File: src/rtl/riscv_pkg.sv
// Shared RV64 definitions for the fetch stage: architectural widths, the
// canonical NOP encoding, the default reset PC and the fetch-queue entry layout.
package riscv_pkg;

    localparam int unsigned XLEN = 64;
    localparam int unsigned ILEN = 32;

    localparam logic [ILEN-1:0] NOP_INSN         = 32'h0000_0013;
    localparam logic [XLEN-1:0] RESET_PC_DEFAULT = 64'h0000_0000_0000_0000;
    localparam int unsigned     QDEPTH_DEFAULT   = 2;

    // Clears the two byte-offset bits so the address names a 32-bit word.
    localparam logic [XLEN-1:0] WORD_ALIGN_MASK = {{(XLEN-2){1'b1}}, 2'b00};

    // One buffered fetch result as presented to decode.
    typedef struct packed {
        logic [XLEN-1:0] pc;
        logic [ILEN-1:0] insn;
    } fetch_entry_t;

    // Word-align a byte address (masking keeps every input bit in the cone).
    function automatic logic [XLEN-1:0] word_align(input logic [XLEN-1:0] addr);
        return addr & WORD_ALIGN_MASK;
    endfunction

endpackage

File: src/rtl/fetch_queue.sv
// Small synchronous FIFO used for both the {pc,insn} buffer and the in-order
// PC tag queue. Synchronous clear empties it in one cycle; a push is accepted
// on full only when a pop happens in the same cycle.
module fetch_queue #(
    parameter int unsigned DEPTH = 2,
    parameter int unsigned WIDTH = 96,
    parameter int unsigned CW    = $clog2(DEPTH + 1)
) (
    input  logic             clk,
    input  logic             reset,
    input  logic             i_clear,
    input  logic             i_push,
    input  logic [WIDTH-1:0] i_data,
    input  logic             i_pop,
    output logic [WIDTH-1:0] o_data,
    output logic             o_full,
    output logic             o_empty,
    output logic [CW-1:0]    o_count
);

    localparam int unsigned AW = (DEPTH > 1) ? $clog2(DEPTH) : 1;

    logic [WIDTH-1:0] r_mem [DEPTH];
    logic [AW-1:0]    r_rd_ptr;
    logic [AW-1:0]    r_wr_ptr;
    logic [CW-1:0]    r_count;
    logic             w_do_push;
    logic             w_do_pop;

    // Pointer advance with wrap at DEPTH (DEPTH need not be a power of two).
    function automatic logic [AW-1:0] ptr_inc(input logic [AW-1:0] p);
        if (p == AW'(DEPTH - 1)) begin
            return {AW{1'b0}};
        end else begin
            return p + AW'(1'b1);
        end
    endfunction

    assign o_full    = (r_count == CW'(DEPTH));
    assign o_empty   = (r_count == {CW{1'b0}});
    assign o_count   = r_count;
    assign o_data    = r_mem[r_rd_ptr];
    assign w_do_pop  = i_pop && !o_empty;
    assign w_do_push = i_push && (!o_full || w_do_pop);

    // Pointer and occupancy bookkeeping; clear behaves like reset.
    always_ff @(posedge clk) begin
        if (reset || i_clear) begin
            r_rd_ptr <= {AW{1'b0}};
            r_wr_ptr <= {AW{1'b0}};
            r_count  <= {CW{1'b0}};
        end else begin
            if (w_do_push) begin
                r_wr_ptr <= ptr_inc(r_wr_ptr);
            end
            if (w_do_pop) begin
                r_rd_ptr <= ptr_inc(r_rd_ptr);
            end
            if (w_do_push && !w_do_pop) begin
                r_count <= r_count + CW'(1'b1);
            end else if (w_do_pop && !w_do_push) begin
                r_count <= r_count - CW'(1'b1);
            end else begin
                r_count <= r_count;
            end
        end
    end

    // Entry storage; contents of empty slots are don't-care, so no reset.
    always_ff @(posedge clk) begin
        if (w_do_push && !i_clear) begin
            r_mem[r_wr_ptr] <= i_data;
        end
    end

endmodule

File: src/rtl/instruction_fetch_checker.sv
// Protocol invariants of the fetch stage, kept out of the datapath files.
module instruction_fetch_checker #(
    parameter int unsigned QDEPTH = 2,
    parameter int unsigned CW     = $clog2(QDEPTH + 1)
) (
    input logic          clk,
    input logic          reset,
    input logic          i_dq_push,
    input logic          i_dq_pop,
    input logic          i_dq_full,
    input logic          i_tq_push,
    input logic          i_tq_pop,
    input logic          i_tq_full,
    input logic          i_tq_empty,
    input logic [CW-1:0] i_tq_count,
    input logic [CW-1:0] i_outstanding,
    input logic [CW-1:0] i_drop_cnt
);

    // The issue rule guarantees the data queue never overflows.
    a_dq_no_overflow: assert property (@(posedge clk) disable iff (reset)
        !(i_dq_push && i_dq_full && !i_dq_pop));

    a_tq_no_overflow: assert property (@(posedge clk) disable iff (reset)
        !(i_tq_push && i_tq_full && !i_tq_pop));

    // Every kept response must find its PC tag waiting.
    a_tq_no_underflow: assert property (@(posedge clk) disable iff (reset)
        !(i_tq_pop && i_tq_empty));

    a_outstanding_bound: assert property (@(posedge clk) disable iff (reset)
        i_outstanding <= CW'(QDEPTH));

    // In-flight requests are either tagged (live) or counted for dropping.
    a_tag_drop_balance: assert property (@(posedge clk) disable iff (reset)
        ({1'b0, i_tq_count} + {1'b0, i_drop_cnt}) == {1'b0, i_outstanding});

endmodule

File: src/rtl/instruction_fetch.sv
// RV64 instruction fetch stage: PC register, in-order word requests to
// instruction memory, a 2-entry {pc,insn} buffer toward decode, and redirect
// handling that silently drops responses still in flight.
// Optional build macro: FETCH_MISALIGN_TRAP_EN -- a redirect to a target with
// nonzero low bits raises a sticky misalign_fault and halts issue instead of
// being silently word-aligned.
module instruction_fetch
    import riscv_pkg::*;
#(
    parameter logic [XLEN-1:0] RESET_PC = RESET_PC_DEFAULT,
    parameter int unsigned     QDEPTH   = QDEPTH_DEFAULT
) (
    input  logic            clk,
    input  logic            reset,
    input  logic            redirect,
    input  logic [XLEN-1:0] redirect_pc,
    output logic            imem_req_valid,
    input  logic            imem_req_ready,
    output logic [XLEN-1:0] imem_addr,
    input  logic            imem_resp_valid,
    input  logic [ILEN-1:0] imem_resp_data,
    output logic            id_valid,
    input  logic            id_ready,
    output logic [XLEN-1:0] id_pc,
    output logic [ILEN-1:0] id_instruction,
    output logic            misalign_fault
);

    localparam int unsigned CW = $clog2(QDEPTH + 1);
    localparam int unsigned DW = XLEN + ILEN;
    localparam logic [CW:0] QDEPTH_L = (CW + 1)'(QDEPTH);

    logic [XLEN-1:0] r_pc;
    logic [CW-1:0]   r_outstanding;
    logic [CW-1:0]   r_drop_cnt;

    logic            w_misalign;
    logic            w_accept;
    logic            w_resp_keep;
    logic            w_id_pop;
    logic [CW:0]     w_inflight;
    logic            w_has_room;

    fetch_entry_t    w_dq_head;
    fetch_entry_t    w_dq_push_data;
    logic            w_dq_full;
    logic            w_dq_empty;
    logic [CW-1:0]   w_dq_count;

    logic [XLEN-1:0] w_tq_head;
    logic            w_tq_full;
    logic            w_tq_empty;
    logic [CW-1:0]   w_tq_count;

    // Requests plus buffered results may never exceed the queue depth, so a
    // response always has a slot waiting for it (memory cannot be stalled).
    assign w_inflight     = {1'b0, r_outstanding} + {1'b0, w_dq_count};
    assign w_has_room     = (w_inflight < QDEPTH_L);
    assign imem_req_valid = !reset && !redirect && w_has_room && !w_misalign;
    assign imem_addr      = r_pc;
    assign w_accept       = imem_req_valid && imem_req_ready;

    // A response is kept only when no stale responses remain to be dropped;
    // a response coinciding with a redirect is itself stale.
    assign w_resp_keep    = imem_resp_valid && !redirect && (r_drop_cnt == {CW{1'b0}});
    assign w_dq_push_data = '{pc: w_tq_head, insn: imem_resp_data};
    assign w_id_pop       = id_valid && id_ready;

    fetch_queue #(.DEPTH(QDEPTH), .WIDTH(DW), .CW(CW)) u_data_q (
        .clk     (clk),
        .reset   (reset),
        .i_clear (redirect),
        .i_push  (w_resp_keep),
        .i_data  (w_dq_push_data),
        .i_pop   (w_id_pop),
        .o_data  (w_dq_head),
        .o_full  (w_dq_full),
        .o_empty (w_dq_empty),
        .o_count (w_dq_count)
    );

    fetch_queue #(.DEPTH(QDEPTH), .WIDTH(XLEN), .CW(CW)) u_tag_q (
        .clk     (clk),
        .reset   (reset),
        .i_clear (redirect),
        .i_push  (w_accept),
        .i_data  (r_pc),
        .i_pop   (w_resp_keep),
        .o_data  (w_tq_head),
        .o_full  (w_tq_full),
        .o_empty (w_tq_empty),
        .o_count (w_tq_count)
    );

    // Decode sees the queue head, or zeros when nothing is valid.
    always_comb begin
        id_valid       = !w_dq_empty;
        id_pc          = {XLEN{1'b0}};
        id_instruction = {ILEN{1'b0}};
        if (!w_dq_empty) begin
            id_pc          = w_dq_head.pc;
            id_instruction = w_dq_head.insn;
        end else begin
            id_pc          = {XLEN{1'b0}};
            id_instruction = {ILEN{1'b0}};
        end
    end

    // PC: reset, redirect target, or sequential advance on request accept.
    always_ff @(posedge clk) begin
        if (reset) begin
            r_pc <= RESET_PC;
        end else if (redirect) begin
`ifdef FETCH_MISALIGN_TRAP_EN
            // Misaligned targets are kept verbatim for fault reporting;
            // aligned targets are unchanged by alignment anyway.
            r_pc <= redirect_pc;
`else
            r_pc <= word_align(redirect_pc);
`endif
        end else if (w_accept) begin
            r_pc <= r_pc + 64'd4;
        end else begin
            r_pc <= r_pc;
        end
    end

    // Outstanding-request and stale-response counters.
    always_ff @(posedge clk) begin
        if (reset) begin
            r_outstanding <= {CW{1'b0}};
            r_drop_cnt    <= {CW{1'b0}};
        end else if (redirect) begin
            // Everything still in flight after this cycle is stale.
            r_outstanding <= r_outstanding - CW'(imem_resp_valid);
            r_drop_cnt    <= r_outstanding - CW'(imem_resp_valid);
        end else begin
            r_outstanding <= r_outstanding + CW'(w_accept) - CW'(imem_resp_valid);
            if (imem_resp_valid && (r_drop_cnt != {CW{1'b0}})) begin
                r_drop_cnt <= r_drop_cnt - CW'(1'b1);
            end else begin
                r_drop_cnt <= r_drop_cnt;
            end
        end
    end

`ifdef FETCH_MISALIGN_TRAP_EN
    logic r_misalign;

    // Sticky fault: set by a misaligned redirect, cleared by an aligned one.
    always_ff @(posedge clk) begin
        if (reset) begin
            r_misalign <= 1'b0;
        end else if (redirect) begin
            r_misalign <= (redirect_pc[1:0] != 2'b00);
        end else begin
            r_misalign <= r_misalign;
        end
    end

    assign w_misalign = r_misalign;
`else
    assign w_misalign = 1'b0;
`endif

    assign misalign_fault = w_misalign;

    instruction_fetch_checker #(.QDEPTH(QDEPTH), .CW(CW)) u_checker (
        .clk           (clk),
        .reset         (reset),
        .i_dq_push     (w_resp_keep),
        .i_dq_pop      (w_id_pop),
        .i_dq_full     (w_dq_full),
        .i_tq_push     (w_accept),
        .i_tq_pop      (w_resp_keep),
        .i_tq_full     (w_tq_full),
        .i_tq_empty    (w_tq_empty),
        .i_tq_count    (w_tq_count),
        .i_outstanding (r_outstanding),
        .i_drop_cnt    (r_drop_cnt)
    );

endmodule

File: config.mk
export PLATFORM = ihp-sg13g2
export DESIGN_NAME = instruction_fetch
export DESIGN_NICKNAME = d
export VERILOG_FILES = /design/src/rtl/riscv_pkg.sv /design/src/rtl/fetch_queue.sv /design/src/rtl/instruction_fetch_checker.sv /design/src/rtl/instruction_fetch.sv
export SDC_FILE = /design/constraint.sdc
export NUM_CORES = 1
export LEC_CHECK = 0
export BUFFER_PORTS_ARGS = -buffer_cell sg13g2_buf_4
export CAP_MARGIN = 20
export CORE_MARGIN = 22
export CORE_UTILIZATION = 53
export DETAILED_ROUTE_END_ITERATION = 6
export GPL_ROUTABILITY_DRIVEN = 0
export PLACE_DENSITY = 0.76
export REMOVE_ABC_BUFFERS = 1
export SLEW_MARGIN = 20
export SYNTH_ARGS = -nofsm -noshare
export SYNTH_HDL_FRONTEND = slang
export SYNTH_HIERARCHICAL = 1
export SYNTH_SLANG_ARGS = --single-unit
File: constraint.sdc
create_clock -name clk -period 2 [get_ports clk]
set_input_delay 0.3 -clock clk [delete_from_list [all_inputs] [get_ports clk]]
set_output_delay 0.3 -clock clk [all_outputs]
set_load 0.01 [all_outputs]
After elaboration in Yosys (flattened, before gate mapping). Memory sizes are Yosys's and may differ from the RTL's. A register that Yosys moved wholly into a read port is not among the register bits. Index checks and enable logic that the tools add are counted.

Bits in registers: 76. RAM bits: 320. Output and inout port bits: 163. Word-level logic and storage cells: 91. Bits of input ports: 102. Memories: 2.

Muxes and demuxes: 23. Reductions and logical operators: 39. Magnitude comparators: 1. Equality and inequality tests: 2. Add/sub/neg operators: 14.

Memory list: u_data_q.r_mem (depth 2, width 96, rd ports 1, clocked after Yosys merged registers in 1, wr ports 1, RTL line fetch_queue.sv:23) `logic [WIDTH-1:0] r_mem [DEPTH];`; u_tag_q.r_mem (depth 2, width 64, rd ports 1, clocked after Yosys merged registers in 1, wr ports 1, RTL line fetch_queue.sv:23).

Operators by type and width (number): $mux W64 (3); $add A64 B3 Y64 const B (1); $mux W32 (1); $logic_and A1 B1 Y1 (17); $mux W2 (7); $mux W1 (12); $logic_not A1 Y1 (10); $reduce_bool A2 Y1 (5); $logic_not A2 Y1 (3); $sub A2 B1 Y2 const B (3); $add A1 B1 Y1 const B (4); $add A2 B1 Y2 const B (2); $eq A2 B2 Y1 const B (2); $sub A2 B1 Y2 (2); $add A2 B2 Y3 (1); $logic_or A1 B1 Y1 (3); $lt A3 B2 Y1 const B (1); $add A2 B1 Y2 (1); $reduce_or A2 Y1 (1).

Logic depth before layout (Yosys ltp). Gate-level depths: netlist of run 1.

Depth in word-level cells: 10. Mapped depth: 11. Depth with buffers taken out: 7.

By module. Netlist of run 1, hierarchy kept.

By module, submodules not included: fetch_queue at u_data_q (cells an instance 550, area each 16084.7 um^2, sequential area each 9650.8 um^2, instances 1); fetch_queue at u_tag_q (cells an instance 378, area each 11022.5 um^2, sequential area each 6515.5 um^2, instances 1); instruction_fetch (cells an instance 647, area each 8880.7 um^2, sequential area each 3233.3 um^2, instances 1).

Worst setup path before layout of run 1. No wires, ideal clock.

Kind: input port to flip-flop. Start: input port redirect. End: memory u_data_q.r_mem[0][32]. Slack: 0.098 ns. Required time: 1.878 ns. Buffers on the path: 7. Setup time: 0.122 ns. Arrival time: 1.780 ns. Stages: 11. Cell sequence: buf_4 buf_1 buf_1 nor3_1 buf_2 inv_1 nor4_2 buf_8 buf_16 buf_16 mux2_1.

Longest elaborated chain between the ends: 7.

Ends and longest elaborated chain: start: declaration (RTL line instruction_fetch.sv:15) `input logic redirect,`; $logic_not A1 Y1 (RTL line instruction_fetch.sv:65) `assign w_resp_keep = imem_resp_valid && !redirect && (r_drop_cnt == {CW{1'b0}});`; $logic_and A1 B1 Y1 (2 in series) (RTL line instruction_fetch.sv:65); via w_resp_keep (RTL line instruction_fetch.sv:39) `logic w_resp_keep;`; $logic_and A1 B1 Y1 (RTL line fetch_queue.sv:44) `assign w_do_push = i_push && (!o_full || w_do_pop);`; $logic_and A1 B1 Y1 (RTL line fetch_queue.sv:71) `if (w_do_push && !i_clear) begin`; $mux W1 (RTL line fetch_queue.sv:71); $mux W1 (not written as such) (RTL line fetch_queue.sv:72) `r_mem[r_wr_ptr] <= i_data;`; end: declaration (RTL line fetch_queue.sv:23).

The timed path passes the listed nets, and every way through them passes these cells.

Worst setup path in the final report of run 1.
Start: register r_pc[5], in the netlist imem_addr[5]. End: register r_pc[33], in the netlist imem_addr[33].

Longest elaborated chain between the ends: 3.

Ends and longest elaborated chain: start: declaration (RTL line instruction_fetch.sv:33) `logic [XLEN-1:0] r_pc;`; start signal: assignment (RTL line instruction_fetch.sv:119) `r_pc <= word_align(redirect_pc);`; start signal: assignment (RTL line instruction_fetch.sv:122) `r_pc <= r_pc + 64'd4;`; start signal: assignment (RTL line instruction_fetch.sv:124) `r_pc <= r_pc;`; $add A64 B3 Y64 (RTL line instruction_fetch.sv:122); $mux W64 (RTL line instruction_fetch.sv:121) `end else if (w_accept) begin`; $mux W64 (RTL line instruction_fetch.sv:113) `end else if (redirect) begin`.

Every way passes these cells. The select of a mux whose other input is x is not followed. A chain may end at the register's enable or synchronous reset.

==> metrics.cfg, run 1 <==
[status]
run_status=finished, final reports clean

[worst_setup_path]
timing.setup.critical_path_class=flop to flop
timing.critical_path.required_ns=2.21
worst_r2r_endpoint=imem_addr[33]$_SDFFE_PP0P_
critPathLaunchType=flop
worst-r2r-setup-slack_ns=0.11
timing.rr.start=imem_addr[5]$_SDFFE_PP0P_
critical_path_arrival_ns=2.10
worst-path-max-fanout=8
ff2ff_path_depth=10
setup.worst_path.end_class=flop

[grt]
maximum_number_of_pins_on_one_net_before_global_route_repair=9
first_global_vias=14200
grt_util_all_layers_pct=9.753
globalRouteOverflowTotal=0
grt_antenna_before_repair=0
grt_first_pass_wirelength_um=105600

[hold_path]
hold-path-endpoint=imem_addr[37]$_SDFFE_PP0P_
depth_of_the_worst_hold_timing_path=3
min-delay-path-class=input port to flop
worst_hold_startpoint=redirect_pc[37]

[placed_design]
placed_cells_incl_taps=2306
place.port_buffers=259
dp_hpwl_um=55620

[pwr]
p_leak_nw=1712
power.density_mw_per_mm2=479.0
p_total_mw=21.50
vdd_drop_max_mv=11.65

[floorplan]
dieArea_mm2=0.09273
io-pin-count=265
num_rows=68
starting_density_of_the_core_pct=53.79
die_height_um=304.5
floorplan.die.width_um=304.5
core_area_mm2=0.06687
tap-cell-count=0

[sta]
min_period_over_period_pct=94.61
setup_tns_ns=0
timing.fmax_mhz=528.5
final_report_max_slew_violation_count=0
tightestPinTransition_ns=0.4439
setup_repair_after_global_routing_missed_its_margin=false
report.final.hold_viol_count=0
drv_fanout=0
skew_ns=0.01505
fin_crit_ns=1.892
final-setup-viol-count=0
fin_hold_ws_ns=0.1280
timing.slew.headroom_pct=82.30

[finish]
final_layout_size_suffix_gt1_share_pct=17.70
most-common-layout-cells=sg13g2_mux2_1, sg13g2_dfrbpq_1, sg13g2_tiehi, sg13g2_buf_4, sg13g2_buf_1
fin_util_pct=67.13
n_antenna_cell=0
flow.area_growth_from_synthesis_pct=24.80
nets=2470
fin_cells=2373
mostFrequentLayoutCell=sg13g2_mux2_1

[cts]
cts-hold-fix-buffers=0
cts-root-buf=sg13g2_buf_8
cts-buffers-inserted=59
clk-insertion-delay-late_ns=0.34
clock_sinks=396
cts_max_level=3
cts_buffer_depth=3
clock_tree_from_tritoncts=built
worst_path_clk_slew_ns=0.03

[route]
drc_marker_count_from_the_first_detailed_route_iteration=628
antenna_left=0
vias=13160
routed_wire_length_per_instance_um=29.78
drc_errors=0
routed_wl_um=70660
viasPerCell=5.545
dr.pass1.iters=5

[yosys]
synth_area_per_cell_um2=22.88
synth-warning-count=5
syn-instance-count=1572
syn_area_mm2=0.03597

[flow_run]
max_cap_check_violation_count=0

[through the flow]
stage | setup slack, ns | area, um^2
floorplan | -3.178 | 36730
global placement | 0.1675 | 42110
detailed placement | 0.07880 | 42110
CTS | 0.04628 | 44870
global route | 0.0006046 | 44890
finish | 0.1077 | 44890
[flip-flops by register name (all words and copies together), names as in the netlist, named ones only]
register,cells
u_data_q/r_wr_ptr,1
u_tag_q/r_mem,128
u_tag_q/r_rd_ptr,1
u_data_q/r_rd_ptr,1
u_data_q/o_count,2
u_tag_q/r_wr_ptr,1
u_tag_q/o_count,2
u_data_q/r_mem,192
r_drop_cnt,2
imem_addr,62
r_outstanding,2
[how the worst max path moves through the flow]
stage                                           from                         endpoint  slack [ns]  cells after the start
CTS                                             flop                         id_pc[3]        0.05                      5
global route        u_data_q/o_count[1]$_SDFFE_PP0P_                         id_valid      0.0006                      8
global placement                     imem_resp_valid  u_data_q/r_mem[1][11]$_DFFE_PP_        0.17                      8
finish                     imem_addr[5]$_SDFFE_PP0P_       imem_addr[33]$_SDFFE_PP0P_        0.11                     10
floorplan           u_data_q/o_count[1]$_SDFFE_PP0P_  u_data_q/r_mem[0][70]$_DFFE_PP_       -3.18                      5
detailed placement         imem_addr[5]$_SDFFE_PP0P_       imem_addr[33]$_SDFFE_PP0P_        0.08                      9
[power by group]
group | switching (mW) | internal [mW] | total, mW
registers | 0.403 | 12.2 | 12.6
logic | 0.782 | 1.42 | 2.20
clock network | 2.30 | 4.37 | 6.67
total | 3.49 | 18.0 | 21.5
[layer usage]
metal   wire length (um)  global-route usage, %  up-vias
Metal1                 -                      -     7051
Metal2             37440                  23.45     5873
Metal3             31740                  16.02      234
Metal4              1478                 0.3039        0
Metal5                 0                      0        -
[critical path, stage by stage, from the launching register on]
cell and delay (ns):
sg13g2_dfrbpq_1 0.26, sg13g2_and4_1 0.28, sg13g2_nand4_1 0.14, sg13g2_buf_4 0.12, sg13g2_buf_1 0.12, sg13g2_nor3_2 0.21, sg13g2_buf_2 0.20, sg13g2_buf_1 0.11
sg13g2_nand2_1 0.08, sg13g2_o21ai_1 0.14, sg13g2_a21oi_1 0.09
[final cells by class]
| class | count | area [um^2] |
|---|---|---|
| tie | 403 | 2925 |
| fill | 3002 | 21980 |
| sequential | 396 | 19400 |
| inverter | 23 | 125.2 |
| clock inverter | 1 | 10.89 |
| clock buffer | 65 | 2752 |
| timing repair buffer | 453 | 5400 |
| multi-input combinational | 1032 | 14280 |
[timing repair]
action                                  in CTS  in global routing
gates resized for setup                      0                  5
endpoints found under the setup margin       0                 33
setup buffers                                0                  1
hold endpoints to repair                     0                  0
Power figures use the tool's default switching activity.
==> run 2: changes to the inputs <==
--- a/config.mk
+++ b/config.mk
@@ -11,7 +11,7 @@
 export CORE_UTILIZATION = 53
 export DETAILED_ROUTE_END_ITERATION = 6
 export GPL_ROUTABILITY_DRIVEN = 0
-export PLACE_DENSITY = 0.76
+export PLACE_DENSITY = 0.79
 export REMOVE_ABC_BUFFERS = 1
 export SLEW_MARGIN = 20
 export SYNTH_ARGS = -nofsm -noshare
==> metrics.cfg, run 2 (synthesis results as in run 1) <==
[sta]
tightestPinTransition_ns=0.3841
final-setup-viol-count=0
fin_hold_ws_ns=0.1354
setup_tns_ns=0
min_period_over_period_pct=91.89
report.final.hold_viol_count=0
final_report_max_slew_violation_count=0
fin_crit_ns=1.838
skew_ns=0.01321
setup_repair_after_global_routing_missed_its_margin=false
timing.fmax_mhz=544.1
timing.slew.headroom_pct=84.68
drv_fanout=0

[route]
viasPerCell=5.575
maxUsedRoutingLayer=Metal5
metal3RoutedLength_um=31490
routed_wl_um=69830
drc_marker_count_from_the_first_detailed_route_iteration=579
routed_wire_length_per_instance_um=29.54
vias=13180
drc_errors=0
antenna_left=0
dr.pass1.iters=5
route.metal4.wl_um=1271
metal2_length_um=37070

[pwr]
p_total_mw=21.47
power.density_mw_per_mm2=478.7
vdd_drop_max_mv=15.70
p_leak_nw=1711

[finish]
n_antenna_cell=0
largest-register=u_data_q/r_mem
final_design_area_no_fill_mm2=0.04486
fill_cells=3019
mostFrequentLayoutCell=sg13g2_mux2_1
most-common-layout-cells=sg13g2_mux2_1, sg13g2_dfrbpq_1, sg13g2_tiehi, sg13g2_buf_4, sg13g2_buf_1
largest_reg_flops=192
nets=2461
flow.area_growth_from_synthesis_pct=24.72
final_layout_size_suffix_gt1_share_pct=17.51

[floorplan]
core_area_mm2=0.06687
dieArea_mm2=0.09273
num_rows=68
io-pin-count=265
starting_density_of_the_core_pct=53.79
tap-cell-count=0
floorplan.die.width_um=304.5
die_height_um=304.5

[grt]
grt_util_all_layers_pct=9.766
first_global_vias=14420
grt_first_pass_wirelength_um=106200
maximum_number_of_pins_on_one_net_before_global_route_repair=9
grt_antenna_before_repair=0
globalRouteOverflowTotal=0

[hold_path]
depth_of_the_worst_hold_timing_path=3
hold-path-endpoint=imem_addr[13]$_SDFFE_PP0P_
worst_hold_startpoint=redirect_pc[13]
min-delay-path-class=input port to flop

[placed_design]
placedInstanceArea_mm2=0.04208
place.port_buffers=259
dp_hpwl_um=54840

[cts]
cts-buffers-inserted=59
clk-insertion-delay-late_ns=0.34
cts-root-buf=sg13g2_buf_8
worst_path_clk_slew_ns=0.03
clock_sinks=396
cts_buffer_depth=3
cts_max_level=3
cts-hold-fix-buffers=0
clock_tree_from_tritoncts=built

[worst_setup_path]
crit_chain=and4_1, nand4_1, buf_2, or4_2, buf_1, nor3_1, xnor2_1, o21ai_1
critPathLaunchType=flop
worst-path-max-fanout=7
max_stage_delay_ns=0.34
setup.worst_path.start=imem_addr[4]$_SDFFE_PP0P_
setup.worst_path.end_class=flop
timing.rr.start=imem_addr[4]$_SDFFE_PP0P_
critical_path_arrival_ns=2.03
worst_r2r_endpoint=imem_addr[48]$_SDFFE_PP0P_
cpMaxStageDelayCell=sg13g2_or4_2
timing.critical_path.required_ns=2.20
timing.setup.critical_path_class=flop to flop
ff2ff_path_depth=8
worst-r2r-setup-slack_ns=0.16

[status]
run_status=finished, final reports clean

[flow_run]
max_cap_check_violation_count=0

run 2: cell types whose count changed in the layout (fill, tap and decap cells not counted):
cell          previous run  this run
sg13g2_buf_1           134       131
sg13g2_buf_4           263       266
sg13g2_buf_8            16        18
sg13g2_buf_2            49        38
run 2: power breakdown:
group / total [mW] / internal [mW] / switching [mW]
clock: 6.66 / 4.37 / 2.28
combinational: 2.19 / 1.42 / 0.771
sequential: 12.6 / 12.2 / 0.404
run 2: through the flow:
stage	cells	utilization [%]	setup WS, ns
finish	2364	67.09	0.1622
global route	2364	67.09	0.01966
CTS	2362	67.06	0.05584
detailed placement	2296	62.93	0.09412
global placement	2296	62.93	0.1439
floorplan	1854	-	-3.178
run 2: layer usage:
layer	up-vias	global-route usage (%)
Metal5	-	0
Metal2	5963	23.88
Metal4	2	0
Metal3	191	15.97
Metal1	7024	-
run 2: worst max-delay path by stage:
stage	slack (ns)	to	depth (start not counted)
floorplan	-3.18	u_data_q/r_mem[0][70]$_DFFE_PP_	5
global placement	0.14	imem_addr[49]$_SDFFE_PP0P_	7
detailed placement	0.09	imem_addr[49]$_SDFFE_PP0P_	7
CTS	0.06	imem_addr[48]$_SDFFE_PP0P_	7
global route	0.02	id_pc[36]	6
finish	0.16	imem_addr[48]$_SDFFE_PP0P_	8
run 2: area by class of cell:
cell class | count | area, um^2 | area share (%)
clock inverters | 1 | 10.89 | 0.02427
multi-input cells | 1032 | 14280 | 31.83
clock buffers | 65 | 2752 | 6.135
flip-flops and latches | 396 | 19400 | 43.24
inverters | 23 | 125.2 | 0.2791
repair buffers | 444 | 5369 | 11.97
tie cells | 403 | 2925 | 6.520
run 2: what timing repair did:
action,4_1_cts,5_1_grt
gates resized for setup,0,1
setup endpoints to repair,0,16
setup buffers,0,2
run 2: critical path, delay by kind of cell (launching register included):
kind / cells / cell delay [ns]
AND/OR/NAND/NOR: 4 / 0.94
buffers and inverters: 2 / 0.30
flip-flops: 1 / 0.25
XOR/XNOR: 1 / 0.10
AO/OA/AOI/OAI: 1 / 0.10
==> run 3: changes to the inputs <==
--- a/config.mk
+++ b/config.mk
@@ -5,13 +5,14 @@
 export SDC_FILE = /design/constraint.sdc
 export NUM_CORES = 1
 export LEC_CHECK = 0
+export ABC_CLOCK_PERIOD_IN_PS = 2000
 export BUFFER_PORTS_ARGS = -buffer_cell sg13g2_buf_4
 export CAP_MARGIN = 20
 export CORE_MARGIN = 22
 export CORE_UTILIZATION = 53
 export DETAILED_ROUTE_END_ITERATION = 6
 export GPL_ROUTABILITY_DRIVEN = 0
-export PLACE_DENSITY = 0.79
+export PLACE_DENSITY = 0.78
 export REMOVE_ABC_BUFFERS = 1
 export SLEW_MARGIN = 20
 export SYNTH_ARGS = -nofsm -noshare
==> metrics.cfg, run 3 (synthesis results as in run 1) <==
[status]
run_status=finished, final reports clean

[pwr]
vdd_drop_max_mv=7.811
power.density_mw_per_mm2=480.7
p_leak_nw=1709

[placed_design]
dp_hpwl_um=55240
placedInstanceArea_mm2=0.04195
placed_cells_incl_taps=2290
place.port_buffers=259

[route]
drc_marker_count_from_the_first_detailed_route_iteration=585
drc_errors=0
antenna_left=0
routed_wire_length_per_instance_um=29.75
routed_wl_um=70120
dr.pass1.iters=4
vias=13030
viasPerCell=5.526

[sta]
final-setup-viol-count=0
fin_hold_ws_ns=0.1309
fin_crit_ns=1.861
min_period_over_period_pct=93.06
drv_fanout=0
tightestPinTransition_ns=0.5391
final_report_max_slew_violation_count=0
skew_ns=0.01305
setup_repair_after_global_routing_missed_its_margin=false
timing.slew.headroom_pct=78.50
timing.fmax_mhz=537.3
report.final.hold_viol_count=0

[finish]
mostFrequentLayoutCell=sg13g2_mux2_1
largest_reg_flops=192
largest-register=u_data_q/r_mem
final_layout_size_suffix_gt1_share_pct=17.39
n_antenna_cell=0
fin_cells=2357
flow.area_growth_from_synthesis_pct=24.35
fin_util_pct=66.89
final_design_area_no_fill_mm2=0.04473
nets=2454
most-common-layout-cells=sg13g2_mux2_1, sg13g2_tiehi, sg13g2_dfrbpq_1, sg13g2_buf_4, sg13g2_buf_1

[cts]
clk-insertion-delay-late_ns=0.34
cts-hold-fix-buffers=0
cts-root-buf=sg13g2_buf_8
cts_max_level=3
cts-buffers-inserted=59
worst_path_clk_slew_ns=0.03
clock_tree_from_tritoncts=built
cts_buffer_depth=3
clock_sinks=396

[worst_setup_path]
setup.worst_path.end_class=flop
max_stage_delay_ns=0.26
timing.rr.start=imem_addr[5]$_SDFFE_PP0P_
setup.worst_path.start=imem_addr[5]$_SDFFE_PP0P_
critical_path_arrival_ns=2.07
timing.setup.critical_path_class=flop to flop
worst-path-max-fanout=8
cpLargestDelayFamily=simple AND/OR/NAND/NOR gates
crit_buf_inv=3
cpMaxStageDelayCell=sg13g2_and4_1
crit_chain=and4_1, nand4_1, buf_4, buf_1, nor3_2, buf_2, nand3_1, mux2_1, a21oi_1
critPathLaunchType=flop
timing.critical_path.required_ns=2.21

[grt]
grt_antenna_before_repair=0
maximum_number_of_pins_on_one_net_before_global_route_repair=9
first_global_vias=14320
globalRouteOverflowTotal=0
grt_util_all_layers_pct=9.809
grt_first_pass_wirelength_um=106400

[floorplan]
io-pin-count=265
die_height_um=304.5
num_rows=68
starting_density_of_the_core_pct=53.79
tap-cell-count=0
dieArea_mm2=0.09273
core_area_mm2=0.06687
floorplan.die.width_um=304.5

[hold_path]
worst_hold_startpoint=redirect_pc[22]
min-delay-path-class=input port to flop

[flow_run]
max_cap_check_violation_count=0

==> run 3: where the power goes <==
group,total (mW),switching [mW],internal (mW)
sequential,12.6,0.413,12.2
combinational,2.19,0.773,1.42
clock,6.67,2.30,4.37
total,21.5,3.49,18.0
==> run 3: through the flow <==
step | setup WS [ns] | total power, mW | TNS, ns
6_report | 0.1389 | 21.50 | 0
5_1_grt | 0.002142 | 22.09 | 0
4_1_cts | 0.01342 | 21.57 | 0
3_5_place_dp | 0.09172 | 14.90 | 0
3_3_place_gp | 0.1521 | 14.80 | 0
2_1_floorplan | -3.178 | 14.19 | -842.91
==> run 3: worst paths after layout <==
check,to,slack [ns],cells past startpoint
setup / recovery,imem_addr[31]$_SDFFE_PP0P_,0.14,9
hold / removal,imem_addr[22]$_SDFFE_PP0P_,0.13,3
setup reg to reg,imem_addr[31]$_SDFFE_PP0P_,0.14,9
hold reg to reg,u_tag_q/r_mem[1][46]$_DFFE_PP_,0.31,1
==> run 3: timing repair <==
item	CTS	global route
setup buffers	0	1
cloned	0	0
resized for setup	1	2
endpoints found under the hold margin	0	0
pin swaps	0	1
endpoints found under the setup margin	8	47
==> run 3: tightest hold or removal path, stage by stage <==
cell and delay, ns:
sg13g2_buf_4 0.06, sg13g2_nand2_1 0.04, sg13g2_o21ai_1 0.04
==> run 3: cell type report <==
| type | instances | area, um^2 |
|---|---|---|
| sequential | 396 | 19400 |
| clock inverter | 1 | 10.89 |
| tie | 403 | 2925 |
| inverter | 23 | 125.2 |
| fill | 3066 | 22140 |
| multi-input combinational | 1032 | 14280 |
| clock buffer | 65 | 2752 |
| timing repair buffer | 437 | 5233 |
==> run 3: layer usage <==
metal,global-route usage (%),up-vias,routed length [um]
Metal5,0,-,0
Metal4,0.2993,0,1183
Metal1,-,7008,-
Metal3,16.08,168,31810
Metal2,23.63,5849,37130
